<file path="src/rtl/store_buffer_pkg.sv">
// Shared types for the store buffer: common data bus broadcast payload.
package store_buffer_pkg;

    localparam int unsigned DATA_W = 16;
    localparam int unsigned ROB_W  = 3;

    typedef struct packed {
        logic              valid;
        logic [ROB_W-1:0]  tag;
        logic [DATA_W-1:0] data;
    } cdb_t;

endpackage

</file>
<file path="src/rtl/store_buffer_if.sv">
// Dcache write port: request with address/data/lane enables, single-bit completion.
interface store_buffer_if #(
    parameter int unsigned data_width = 16
) ();

    logic                  dmem_write;
    logic [data_width-1:0] dmem_addr;
    logic [data_width-1:0] dmem_wdata;
    logic [1:0]            dmem_byte_enable;
    logic                  dmem_resp;

    modport master (
        output dmem_write, dmem_addr, dmem_wdata, dmem_byte_enable,
        input  dmem_resp
    );

    modport slave (
        input  dmem_write, dmem_addr, dmem_wdata, dmem_byte_enable,
        output dmem_resp
    );

endinterface

</file>
<file path="src/rtl/store_buffer.sv">
// In-order store queue: allocates STR/STB, snoops the CDB for operands, and writes
// committed, resolved stores to the dcache one at a time from the head.
module store_buffer
    import store_buffer_pkg::*;
#(
    parameter int unsigned data_width     = DATA_W,
    parameter int unsigned entries_addr   = 2,
    parameter int unsigned rob_addr_width = ROB_W
) (
    input  logic                      clk,
    input  logic                      rst_n,
    input  logic                      WE,
    input  logic                      flush,
    input  logic [rob_addr_width-1:0] Qb_in,
    input  logic [data_width-1:0]     Vb_in,
    input  logic                      Vb_valid_in,
    input  logic [rob_addr_width-1:0] Qs_in,
    input  logic [data_width-1:0]     Vs_in,
    input  logic                      Vs_valid_in,
    input  logic [data_width-1:0]     offset_in,
    input  logic                      byte_in,
    input  logic [rob_addr_width-1:0] dest_in,
    input  cdb_t                      CDB_in,
    input  logic                      commit,
    input  logic [rob_addr_width-1:0] commit_tag,
    store_buffer_if.master            dmem,
    output logic                      empty,
    output logic                      full
);

    localparam int unsigned N     = 1 << entries_addr;
    localparam int unsigned CNT_W = entries_addr + 1;

    typedef struct packed {
        logic                      valid;
        logic                      committed;
        logic [data_width-1:0]     vb;
        logic [rob_addr_width-1:0] qb;
        logic                      rb;
        logic [data_width-1:0]     vs;
        logic [rob_addr_width-1:0] qs;
        logic                      rs;
        logic [data_width-1:0]     offset;
        logic                      is_byte;
        logic [rob_addr_width-1:0] dest;
    } entry_t;

    typedef enum logic {IDLE, WRITE} state_t;

    entry_t                ent_q [N];
    entry_t                ent_d [N];
    logic [entries_addr-1:0] head_q, head_d, tail_q, tail_d;
    logic [CNT_W-1:0]      count_q, count_d;
    state_t                state_q, state_d;
    logic                  write_q, write_d;
    logic [data_width-1:0] addr_q, addr_d, wdata_q, wdata_d;
    logic [1:0]            be_q, be_d;

    assign empty = (count_q == '0);
    assign full  = (count_q == CNT_W'(N));

    assign dmem.dmem_write       = write_q;
    assign dmem.dmem_addr        = addr_q;
    assign dmem.dmem_wdata       = wdata_q;
    assign dmem.dmem_byte_enable = be_q;

    always_ff @(posedge clk or negedge rst_n) begin
        if (!rst_n) begin
            for (int i = 0; i < int'(N); i++) ent_q[i] <= '0;
            head_q  <= '0;
            tail_q  <= '0;
            count_q <= '0;
            state_q <= IDLE;
            write_q <= 1'b0;
            addr_q  <= '0;
            wdata_q <= '0;
            be_q    <= '0;
        end else begin
            for (int i = 0; i < int'(N); i++) ent_q[i] <= ent_d[i];
            head_q  <= head_d;
            tail_q  <= tail_d;
            count_q <= count_d;
            state_q <= state_d;
            write_q <= write_d;
            addr_q  <= addr_d;
            wdata_q <= wdata_d;
            be_q    <= be_d;
        end
    end

    // Update order: snoop, commit, FSM pop, then flush or allocate.
    always_comb begin
        entry_t      head_ent;
        entry_t      new_ent;
        logic        pop;
        logic        alloc;
        int unsigned keep;

        for (int i = 0; i < int'(N); i++) ent_d[i] = ent_q[i];
        head_d   = head_q;
        tail_d   = tail_q;
        count_d  = count_q;
        state_d  = state_q;
        write_d  = write_q;
        addr_d   = addr_q;
        wdata_d  = wdata_q;
        be_d     = be_q;
        head_ent = ent_q[head_q];
        new_ent  = '0;
        pop      = 1'b0;
        alloc    = 1'b0;
        keep     = 0;

        if (CDB_in.valid) begin
            for (int i = 0; i < int'(N); i++) begin
                if (ent_q[i].valid && !ent_q[i].rb && ent_q[i].qb == CDB_in.tag) begin
                    ent_d[i].vb = CDB_in.data;
                    ent_d[i].rb = 1'b1;
                end
                if (ent_q[i].valid && !ent_q[i].rs && ent_q[i].qs == CDB_in.tag) begin
                    ent_d[i].vs = CDB_in.data;
                    ent_d[i].rs = 1'b1;
                end
            end
        end

        if (commit) begin
            for (int i = 0; i < int'(N); i++) begin
                if (ent_q[i].valid && ent_q[i].dest == commit_tag) ent_d[i].committed = 1'b1;
            end
        end

        case (state_q)
            IDLE: begin
                if (head_ent.valid && head_ent.committed && head_ent.rb && head_ent.rs) begin
                    addr_d = head_ent.vb + head_ent.offset;
                    if (head_ent.is_byte) begin
                        wdata_d = {head_ent.vs[7:0], head_ent.vs[7:0]};
                        be_d    = addr_d[0] ? 2'b10 : 2'b01;
                    end else begin
                        wdata_d = head_ent.vs;
                        be_d    = 2'b11;
                    end
                    write_d = 1'b1;
                    state_d = WRITE;
                end
            end
            WRITE: begin
                if (dmem.dmem_resp) begin
                    ent_d[head_q].valid     = 1'b0;
                    ent_d[head_q].committed = 1'b0;
                    head_d  = head_q + entries_addr'(1);
                    write_d = 1'b0;
                    state_d = IDLE;
                    pop     = 1'b1;
                end
            end
            default: state_d = IDLE;
        endcase

        if (flush) begin
            // Committed entries form a prefix from head, so they are all that survive.
            for (int i = 0; i < int'(N); i++) begin
                if (!ent_d[i].committed) ent_d[i].valid = 1'b0;
                else if (ent_d[i].valid) keep++;
            end
            tail_d  = head_d + entries_addr'(keep);
            count_d = CNT_W'(keep);
        end else begin
            if (WE && !full) begin
                alloc           = 1'b1;
                new_ent.valid   = 1'b1;
                new_ent.qb      = Qb_in;
                new_ent.qs      = Qs_in;
                new_ent.offset  = offset_in;
                new_ent.is_byte = byte_in;
                new_ent.dest    = dest_in;
                new_ent.rb      = Vb_valid_in || (CDB_in.valid && CDB_in.tag == Qb_in);
                new_ent.vb      = Vb_valid_in ? Vb_in : CDB_in.data;
                new_ent.rs      = Vs_valid_in || (CDB_in.valid && CDB_in.tag == Qs_in);
                new_ent.vs      = Vs_valid_in ? Vs_in : CDB_in.data;
                ent_d[tail_q]   = new_ent;
                tail_d          = tail_q + entries_addr'(1);
            end
            count_d = count_q - CNT_W'(pop) + CNT_W'(alloc);
        end
    end

endmodule

</file>
<file path="src/flat_wrapper.sv">
// flat-port wrapper written by rule: the top's interface ports become plain ports
module store_buffer_flat import store_buffer_pkg::*;
#(
    parameter int unsigned data_width     = DATA_W,
    parameter int unsigned entries_addr   = 2,
    parameter int unsigned rob_addr_width = ROB_W
)
  (clk, rst_n, WE, flush, Qb_in, Vb_in, Vb_valid_in, Qs_in, Vs_in, Vs_valid_in, offset_in, byte_in, dest_in, CDB_in, commit, commit_tag, empty, full, dmem_dmem_write, dmem_dmem_addr, dmem_dmem_wdata, dmem_dmem_byte_enable, dmem_dmem_resp);
  store_buffer_if #(.data_width(data_width)) dmem_i ();
  input  logic clk;
  input  logic rst_n;
  input  logic WE;
  input  logic flush;
  input  logic [rob_addr_width-1:0] Qb_in;
  input  logic [data_width-1:0] Vb_in;
  input  logic Vb_valid_in;
  input  logic [rob_addr_width-1:0] Qs_in;
  input  logic [data_width-1:0] Vs_in;
  input  logic Vs_valid_in;
  input  logic [data_width-1:0] offset_in;
  input  logic byte_in;
  input  logic [rob_addr_width-1:0] dest_in;
  input  cdb_t CDB_in;
  input  logic commit;
  input  logic [rob_addr_width-1:0] commit_tag;
  output logic empty;
  output logic full;
  output wire logic [$bits(dmem_i.dmem_write)-1:0] dmem_dmem_write;
  output wire logic [$bits(dmem_i.dmem_addr)-1:0] dmem_dmem_addr;
  output wire logic [$bits(dmem_i.dmem_wdata)-1:0] dmem_dmem_wdata;
  output wire logic [$bits(dmem_i.dmem_byte_enable)-1:0] dmem_dmem_byte_enable;
  input wire logic [$bits(dmem_i.dmem_resp)-1:0] dmem_dmem_resp;
  assign dmem_dmem_write = dmem_i.dmem_write;
  assign dmem_dmem_addr = dmem_i.dmem_addr;
  assign dmem_dmem_wdata = dmem_i.dmem_wdata;
  assign dmem_dmem_byte_enable = dmem_i.dmem_byte_enable;
  assign dmem_i.dmem_resp = dmem_dmem_resp;
  store_buffer #(.data_width(data_width), .entries_addr(entries_addr), .rob_addr_width(rob_addr_width)) u_core (.clk(clk), .rst_n(rst_n), .WE(WE), .flush(flush), .Qb_in(Qb_in), .Vb_in(Vb_in), .Vb_valid_in(Vb_valid_in), .Qs_in(Qs_in), .Vs_in(Vs_in), .Vs_valid_in(Vs_valid_in), .offset_in(offset_in), .byte_in(byte_in), .dest_in(dest_in), .CDB_in(CDB_in), .commit(commit), .commit_tag(commit_tag), .dmem(dmem_i), .empty(empty), .full(full));
endmodule
</file>
<file path="config.mk">
export PLATFORM = ihp-sg13g2
export DESIGN_NAME = store_buffer_flat
export DESIGN_NICKNAME = d
export VERILOG_FILES = /design/src/rtl/store_buffer_pkg.sv /design/src/rtl/store_buffer_if.sv /design/src/rtl/store_buffer.sv /design/src/flat_wrapper.sv
export SDC_FILE = /design/constraint.sdc
export NUM_CORES = 1
export LEC_CHECK = 0
export ABC_AREA = 1
export BUFFER_PORTS_ARGS = -buffer_cell sg13g2_buf_2
export CAP_MARGIN = 20
export CORE_MARGIN = 20
export CORE_UTILIZATION = 45
export DETAILED_ROUTE_END_ITERATION = 7
export PLACE_DENSITY = 0.74
export REMOVE_ABC_BUFFERS = 1
export SLEW_MARGIN = 20
export SYNTH_ARGS = -nofsm -noshare
export SYNTH_HDL_FRONTEND = slang
export SYNTH_SLANG_ARGS = --single-unit
</file>
<file path="constraint.sdc">
create_clock -name clk -period 2.8 [get_ports clk]
set_input_delay 0.84 -clock clk [delete_from_list [all_inputs] [get_ports clk]]
set_output_delay 0.84 -clock clk [all_outputs]
set_load 0.005 [all_outputs]
</file>
==> results_dict.tcl, run 1 <==
set metrics [dict create \
    status "completed" \
    die-area_um2 82800 \
    finalHoldViolCount 0 \
    coreArea_um2 59800 \
    synth_top_area_share_pct 51.6 \
    synth.area.top_cells "dfrbpq_1 52%, nor2_1 6.7%, nand2_1 6.1%, o21ai_1 5.7%, a21oi_1 5.6%" \
    p_leak_nw 1940 \
    cts_setup_buffers 0 \
    grt_pass1_wl_um 98200 \
    num_vias 14200 \
    fin_nets 2272 \
    h-tree-depth 3 \
    busiest_layer "Metal2" \
    ys_ff_latch 291 \
    clock_path_buffers 3 \
    slew_headroom_pct 78.0 \
    ys_warn_count 1 \
    hold_depth 2 \
    rsz0062_at_grt "no" \
    routed_wirelength_um 64500 \
    period_needed_ns 2.55 \
    min-delay-start "u_core.dmem.dmem_addr[1]" \
    cts_made_buffers 46 \
    syn-cell-area_um2 27600 \
    reg2reg_slack_ns 0.25 \
    tap_cells 0 \
    cts_hold_buf 0 \
    overflow 0 \
    row_count 64 \
    hpwl_um 50400 \
    crit_fanout 8 \
    grt_max_degree 9 \
    hold_path_class "flip-flop to flip-flop" \
    synth_common_cells "291 x dfrbpq_1, 256 x nor2_1, 239 x inv_1" \
    avgSynthCellArea_um2 14.6 \
    critPathLaunchType "flip-flop" \
    drive_gt1_share_pct 10.1 \
    pin_count 126 \
    die_w_um 288 \
    hold-path-endpoint "u_core.dmem.dmem_addr[1]" \
    first_pass_iters 5 \
    num_antenna_cells 0 \
    use_metal2_pct 24.2 \
    grt_pass1_vias 14100 \
    yosysTopAreaCell "dfrbpq_1" \
    portBuffers 125 \
    antenna_found_initial 0 \
    wl_per_cell_um 29.5 \
    worstMarginPinSlew_ns 0.553 \
    drc 0 \
    ys.flop_type "dfrbpq_1" \
    crit_path_end_kind "flip-flop" \
    cp.required_ns 2.99 \
    rr_endpoint "u_core.dmem.dmem_addr[15]" \
    finalClockSkew_ns 0.00773 \
    syn2layout_area_growth_pct 14.4 \
    cts_root_buf "buf_8" \
    worstPathArrival_ns 2.75 \
    slew_viol_final 0 \
    numClockSinks 291 \
    vias_per_cell 6.49 \
    whs_ns 0.284 \
    yosys.cell_types.count 29 \
    yosysMostFrequentCell "dfrbpq_1" \
    tns_ns 0 \
    r2r_start "u_core.head_q[1]" \
    worst-r2r-cell-count 23 \
    clk_pin_slew_ns 0.03 \
    grt_use_metal4_pct 0.423 \
    drtAntennaViolNets 0 \
    max_freq_mhz 391 \
    place_congestion 0.514 \
    initial_utilization_pct 46.2 \
    powerDensity_nw_per_um2 531 \
    grt_use_metal3_pct 16.6 \
    critPathKind "flip-flop to flip-flop" \
    fin_crit_sh_pct 91.2 \
    cts_tree "done" \
    gr-usage-all-layers_pct 10.1 \
    peakVddDrop_mv 11.9 \
    setup_viol 0 \
    synth-seq-area-share_pct 51.6 \
    cts_resized 0 \
    synth_cells 1899 \
    maxCapViolCount 0 \
    drt_iter0_drc 783 \
    clock_latency_ns 0.31 \
    fp.dieH_um 288 \
    drv_fanout 0 \
]
## worst max-delay path: stages (launching register included)
cell and delay, ns:
dfrbpq_1 0.25, buf_1 0.19, inv_8 0.05, nor2_2 0.17, buf_1 0.24, nand2_1 0.09
nand3_1 0.13, xor2_1 0.21, nand2_2 0.09, nand3_1 0.06, nand3_1 0.13, nand2_2 0.06
nand3_1 0.13, nand2_2 0.07, nand3_1 0.10, nand2_2 0.07, nand2_2 0.05, nand2_2 0.04
nand2_2 0.05, nand2_2 0.04, nand2_2 0.04, nand2_1 0.03, nand3_1 0.07, nand2_1 0.04
## how the worst max path moves through the flow
stage	startpoint	to	cells after the start
6_report	u_core.head_q[1]	u_core.dmem.dmem_addr[15]	23
2_1_floorplan	flush	u_core.ent_q[100]	8
3_5_place_dp	u_core.head_q[1]	u_core.dmem.dmem_addr[15]	24
3_3_place_gp	u_core.head_q[1]	u_core.dmem.dmem_addr[15]	24
4_1_cts	u_core.head_q[1]	u_core.dmem.dmem_addr[15]	24
5_1_grt	u_core.head_q[0]	u_core.dmem.dmem_addr[15]	23
## through the flow
stage / total power, W / setup slack [ns] / instances / util [%] / cell area [µm²]
CTS: 0.0168 / 0.259 / 2185 / 52.9 / 31600
detailed placement: 0.0132 / 0.259 / 2135 / 49.4 / 29500
floorplan: 0.0116 / -0.937 / 1782 / - / 26700
global route: 0.0176 / 0.0243 / 2185 / 52.9 / 31600
finish: 0.0168 / 0.246 / 2185 / 52.9 / 31600
global placement: 0.0130 / 0.354 / 2135 / 49.4 / 29500
## state kept, by name, summed over array words and instances (netlist names)
name and cells:
u_core.ent_q 248, u_core.dmem.dmem_addr 16, u_core.dmem.dmem_wdata 16, u_core.count_q 3, u_core.dmem.dmem_byte_enable 2, u_core.head_q 2, u_core.tail_q 2, u_core.dmem.dmem_write 1
u_core.state_q 1
## final cells by class
class / count / area, µm²
Fill cell: 3420 / 28200
Clock buffer: 50 / 2070
Multi-Input combinational cell: 1250 / 11100
Inverter: 241 / 1330
Sequential cell: 291 / 14300
Timing Repair Buffer: 353 / 2850
## logic make-up (layout without fill, tap and decap cells)
| kind of cell | after synthesis | in the layout | share of synthesized area (%) |
|---|---|---|---|
| AO/OA/AOI/OAI | 456 | 456 | 15.9 |
| buffers and inverters | 358 | 644 | 8.19 |
| XOR/XNOR | 59 | 59 | 3.10 |
| multiplexers | 3 | 3 | 0.197 |
| AND/OR/NAND/NOR | 732 | 732 | 21.0 |
| flip-flops | 291 | 291 | 51.6 |
## cells in the final DEF (no fill, tap or decap), types with 23 or more instances in the layout
| cell type | count |
|---|---|
| a22oi_1 | 95 |
| o21ai_1 | 174 |
| buf_2 | 137 |
| nor2_1 | 256 |
| nand2_1 | 233 |
| buf_16 | 41 |
| nand3_1 | 34 |
| buf_1 | 212 |
| xor2_1 | 36 |
| inv_1 | 239 |
| dfrbpq_1 | 291 |
| nor3_1 | 141 |
| xnor2_1 | 23 |
| a21oi_1 | 170 |
## power breakdown
| part | switching (W) | internal (W) |
|---|---|---|
| Clock | 0.00123 | 0.00235 |
| Combinational | 0.00271 | 0.00169 |
| Sequential | 0.000686 | 0.00813 |
| Total | 0.00463 | 0.0122 |
## per-layer routing
layer   vias to the layer above  wire length [µm]
Metal3                      461             29600
Metal5                        -                76
Metal1                     7034                 -
Metal2                     6666             31900
Metal4                       10              2940
(Power assumes the default switching activity.)
==> run 2, diff against run 1 <==
ABC_AREA = 0   (was 1)
==> results_dict.tcl, run 2 <==
set metrics [dict create \
    status "completed" \
    maxCapViolCount 0 \
    ys_warn_count 1 \
    pin_count 126 \
    pwr-share-comb_pct 30.0 \
    peakVddDrop_mv 11.5 \
    grt_max_degree 9 \
    wl_metal4_um 857 \
    cts_resized 0 \
    clk_pin_slew_ns 0.03 \
    drc 0 \
    antenna_found_initial 0 \
    powerDensity_nw_per_um2 575 \
    fin_crit_sh_pct 89.7 \
    drive_gt1_share_pct 14.7 \
    largest_reg_flops 248 \
    first_pass_iters 4 \
    crit_family "simple AND/OR/NAND/NOR gates" \
    gr-usage-all-layers_pct 8.35 \
    metal2Wirelength_um 28000 \
    fin_nets 1515 \
    clock_latency_ns 0.31 \
    synth.area.top_cells "dfrbpq_1 51%, mux2_1 25%, mux4_1 6.8%, xnor2_1 2.7%, buf_1 2.3%" \
    routed_wirelength_um 54100 \
    vias_per_cell 6.93 \
    cts_made_buffers 46 \
    crit_fanout 8 \
    syn2layout_area_growth_pct 12.5 \
    critPathMaxStageDelay_ns 0.34 \
    synth_top_area_share_pct 51.2 \
    synth_common_cells "376 x mux2_1, 291 x dfrbpq_1, 90 x buf_1" \
    whs_ns 0.296 \
    period_needed_ns 2.51 \
    largest_register "u_core.ent_q" \
    cp_cell_sequence "buf_4 > buf_2 > mux4_1 > nor2_2 > nor3_1 > a22oi_1 > nand3_1 > nand4_1 > a22oi_1 > nor4_1 > nor4_2 > a21o_2 > nand4_1 > nand3b_1" \
    cts_tree "done" \
    num_vias 9895 \
    avgSynthCellArea_um2 23.1 \
    final_util_pct 51.3 \
    initial_utilization_pct 45.6 \
    rsz0062_at_grt "no" \
    crit_path_end_kind "flip-flop" \
    drtAntennaViolNets 0 \
    final_cell_mix "376 x mux2_1, 291 x dfrbpq_1, 139 x buf_2" \
    seqPwrFrac_pct 50.0 \
    tns_ns 0 \
    yosysTopAreaCell "dfrbpq_1" \
    num_antenna_cells 0 \
    worstMarginPinSlew_ns 0.550 \
    cpMaxStageDelayCell "dfrbpq_1" \
    worstPathArrival_ns 2.70 \
    cts_hold_buf 0 \
    synth_cells 1204 \
    overflow 0 \
    final_area_um2 31300 \
    syn-cell-area_um2 27800 \
    path_buf_inv 2 \
    drv_fanout 0 \
    finalHoldViolCount 0 \
    metal3_length_um 25200 \
    power_switching_share_pct 24.8 \
    ys_ff_latch 291 \
    cts_root_buf "buf_8" \
    max_freq_mhz 398 \
    critPathKind "flip-flop to flip-flop" \
    slew_headroom_pct 78.1 \
    critPathLaunchType "flip-flop" \
    die-area_um2 83300 \
    cts_setup_buffers 0 \
    slew_viol_final 0 \
    yosysMostFrequentCell "mux2_1" \
    p_leak_nw 2100 \
    drt_iter0_drc 394 \
    synth-seq-area-share_pct 51.2 \
    h-tree-depth 3 \
    numClockSinks 291 \
    grt_pass1_wl_um 81100 \
    highest_layer "Metal5" \
    yosys.cell_types.count 36 \
    portBuffers 125 \
    pwr-share-clk_pct 20.0 \
    fp.dieH_um 289 \
    place_congestion 0.517 \
    netSwitchingPower_w 0.00445 \
    p_int_w 0.0135 \
    hpwl_um 41700 \
    final_common_cell "mux2_1" \
    wl_per_cell_um 37.9 \
    hold_path_class "flip-flop to flip-flop" \
    coreArea_um2 61000 \
    tap_cells 0 \
    row_count 65 \
    ys.flop_type "dfrbpq_1" \
    die_w_um 289 \
    postPlaceCellArea_um2 29200 \
    grt_pass1_vias 10700 \
    finalClockSkew_ns 0.00803 \
    clock_path_buffers 3 \
    cp.required_ns 2.99 \
    setup_viol 0 \
]
[run 2: cell count changes in the layout (fill, tap and decap cells not counted), moves of 132 or more]
cell and change:
inv_1 -211, o21ai_1 -149, mux2_1 +373, nor2_1 -205
nand2_1 -203, a21oi_1 -132
[run 2: per-layer routing]
| metal | vias up | global-route usage, % |
|---|---|---|
| Metal1 | 5041 | - |
| Metal2 | 4709 | 19.7 |
| Metal3 | 140 | 14.2 |
| Metal4 | 5 | 0.103 |
| Metal5 | - | 0 |
[run 2: power groups by stage]
| stage | Sequential [W] | Clock [W] | Combinational, W |
|---|---|---|---|
| after floorplan | 0.00889 | 0 | 0.00412 |
| after global routing | 0.00914 | 0.00376 | 0.00587 |
| final | 0.00899 | 0.00360 | 0.00540 |
| after detailed placement | 0.00903 | 0 | 0.00539 |
| after CTS | 0.00900 | 0.00361 | 0.00542 |
| after global placement | 0.00900 | 0 | 0.00528 |
[run 2: worst paths after layout]
kind,start,end,slack [ns],depth (start not counted)
min reg2reg,u_core.dmem.dmem_byte_enable[1],u_core.dmem.dmem_byte_enable[1],0.30,2
max reg2reg,u_core.head_q[0],u_core.dmem.dmem_addr[14],0.29,14
min,u_core.dmem.dmem_byte_enable[1],u_core.dmem.dmem_byte_enable[1],0.30,2
max in group asynchronous,rst_n,u_core.ent_q[105],1.27,4
min in group asynchronous,rst_n,u_core.ent_q[220],0.93,2
max,u_core.head_q[0],u_core.dmem.dmem_addr[14],0.29,14
[run 2: layout make-up]
type                            instances  area, µm²
Fill cell                            3189      29700
Sequential cell                       291      14300
Multi-Input combinational cell        783      12400
Timing Repair Buffer                  276       2390
Clock buffer                           50       2070
Inverter                               28        152
[run 2: cell families (layout without fill, tap and decap cells)]
logic type | after synthesis | in the layout | synth area share (%)
flip-flops | 291 | 291 | 51.2
AO/OA/AOI/OAI | 88 | 88 | 3.13
multiplexers | 426 | 426 | 31.4
XOR/XNOR | 83 | 83 | 4.33
buffers and inverters | 130 | 354 | 4.09
AND/OR/NAND/NOR | 186 | 186 | 5.86
[run 2: worst min-delay path: cells and delay by family, from the launching register on]
kind / cells / cell delay (ns)
buffers and inverters: 1 / 0.03
flip-flops: 1 / 0.17
AO/OA/AOI/OAI: 1 / 0.05
[run 2: stage by stage]
| step | setup slack (ns) | std cells | power [W] |
|---|---|---|---|
| floorplan | -0.606 | 1102 | 0.0130 |
| detailed placement | 0.355 | 1378 | 0.0144 |
| global placement | 0.383 | 1378 | 0.0143 |
| finish | 0.289 | 1428 | 0.0180 |
| CTS | 0.311 | 1428 | 0.0180 |
| global route | 0.0887 | 1428 | 0.0188 |
==> run 3, diff against run 2 <==
CORE_UTILIZATION = 51   (was 45)
PLACE_DENSITY = 0.81   (was 0.74)
==> results_dict.tcl, run 3 (synthesis results as in run 2) <==
set metrics [dict create \
    status "completed" \
    h-tree-depth 3 \
    largest_register "u_core.ent_q" \
    routed_wirelength_um 52400 \
    peakVddDrop_mv 12.7 \
    busiest_layer "Metal2" \
    cts_hold_buf 0 \
    cts_made_buffers 46 \
    maxCapViolCount 0 \
    portBuffers 125 \
    final_util_pct 58.2 \
    clock_latency_ns 0.30 \
    use_metal2_pct 22.3 \
    total_power_w 0.0179 \
    worstMarginPinSlew_ns 0.591 \
    final_cell_mix "376 x mux2_1, 291 x dfrbpq_1, 148 x buf_2" \
    die_w_um 274 \
    initial_utilization_pct 51.7 \
    critPathLaunchType "flip-flop" \
    gr-usage-all-layers_pct 9.06 \
    rsz0062_at_grt "no" \
    tap_cells 0 \
    coreArea_um2 53800 \
    max_freq_mhz 396 \
    antenna_found_initial 0 \
    cts_setup_buffers 0 \
    clk_pin_slew_ns 0.03 \
    cts_root_buf "buf_8" \
    pin_count 126 \
    drt_iter0_drc 383 \
    clock_path_buffers 3 \
    critPathKind "flip-flop to flip-flop" \
    tns_ns 0 \
    cts_resized 0 \
    first_pass_iters 4 \
    drv_fanout 0 \
    grt_pass1_wl_um 78800 \
    worstPathArrival_ns 2.70 \
    grt_use_metal4_pct 0.0289 \
    setup_viol 0 \
    cp.required_ns 2.98 \
    finalNonFillerCells 1431 \
    num_antenna_cells 0 \
    placed_cells 1381 \
    overflow 0 \
    p_leak_nw 1650 \
    hold_path_class "flip-flop to flip-flop" \
    row_count 61 \
    crit_fanout 8 \
    cts_tree "done" \
    numClockSinks 291 \
    largest_reg_flops 248 \
    crit_path_end_kind "flip-flop" \
    period_needed_ns 2.52 \
    drc 0 \
    slew_viol_final 0 \
    hpwl_um 40800 \
    metal3_length_um 23100 \
    metal2Wirelength_um 28100 \
    num_vias 9949 \
    dp_slack_ns 0.331 \
    drtAntennaViolNets 0 \
    grt_pass1_vias 10800 \
    wl_per_cell_um 36.6 \
    place_congestion 0.507 \
    grt_max_degree 9 \
    grt_use_metal3_pct 14.6 \
    syn2layout_area_growth_pct 12.6 \
    vias_per_cell 6.95 \
    fin_nets 1518 \
    finalHoldViolCount 0 \
    powerDensity_nw_per_um2 573 \
    finalClockSkew_ns 0.00754 \
    wl_metal4_um 1120 \
    fin_crit_sh_pct 90.1 \
    final_common_cell "mux2_1" \
    fp.dieH_um 274 \
    slew_headroom_pct 76.4 \
    setup_slack_ns 0.278 \
    die-area_um2 74900 \
    drive_gt1_share_pct 15.4 \
]
[run 3: cell types whose count changed in the layout (fill, tap and decap cells not counted)]
cell,before,now
buf_2,139,148
buf_1,125,118
buf_4,7,11
buf_8,14,11
[run 3: path summary, 6_finish.rpt]
| path | start | end | slack, ns | cells past startpoint |
|---|---|---|---|---|
| hold / removal | u_core.dmem.dmem_wdata[15] | u_core.dmem.dmem_wdata[15] | 0.30 | 2 |
| min in group asynchronous | rst_n | u_core.ent_q[192] | 0.96 | 2 |
| hold reg to reg | u_core.dmem.dmem_wdata[15] | u_core.dmem.dmem_wdata[15] | 0.30 | 2 |
| max in group asynchronous | rst_n | u_core.ent_q[208] | 1.17 | 4 |
| setup reg to reg | u_core.head_q[1] | u_core.dmem.dmem_addr[14] | 0.28 | 13 |
| setup / recovery | u_core.head_q[1] | u_core.dmem.dmem_addr[14] | 0.28 | 13 |
[run 3: layout make-up]
type	count	area, µm²
clock buffer	50	2070
fill	2605	22500
inverter	28	152
multi-input combinational	783	12400
sequential	291	14300
timing repair buffer	279	2410
[run 3: where the power goes]
group	switching, W	internal (W)
Clock	0.00121	0.00235
Sequential	0.000741	0.00823
Combinational	0.00246	0.00294
Total	0.00441	0.0135
[run 3: worst max-delay path: stages, from the launching register on]
cell and delay (ns):
dfrbpq_1 0.18, buf_1 0.29, mux4_1 0.31, and2_2 0.14, a221oi_1 0.08, or4_1 0.23
nand3_1 0.11, nand4_1 0.19, a22oi_1 0.13, nor4_1 0.08, nor4_2 0.26, a21o_2 0.18
nand4_1 0.13, nand3b_1 0.07
[run 3: metrics by stage]
| stage | hold WS [ns] | cell area [µm²] |
|---|---|---|
| after floorplan | 0.272 | 26800 |
| after global placement | 0.288 | 29200 |
| after detailed placement | 0.294 | 29200 |
| after CTS | 0.303 | 31300 |
| after global routing | 0.320 | 31300 |
| final | 0.303 | 31300 |
[run 3: layer usage]
layer / vias to the layer above / share of wire [%]
Metal2: 4732 / 54
Metal3: 167 / 44
Metal4: 2 / 2.1
Metal5: - / 0.032
Metal1: 5048 / -
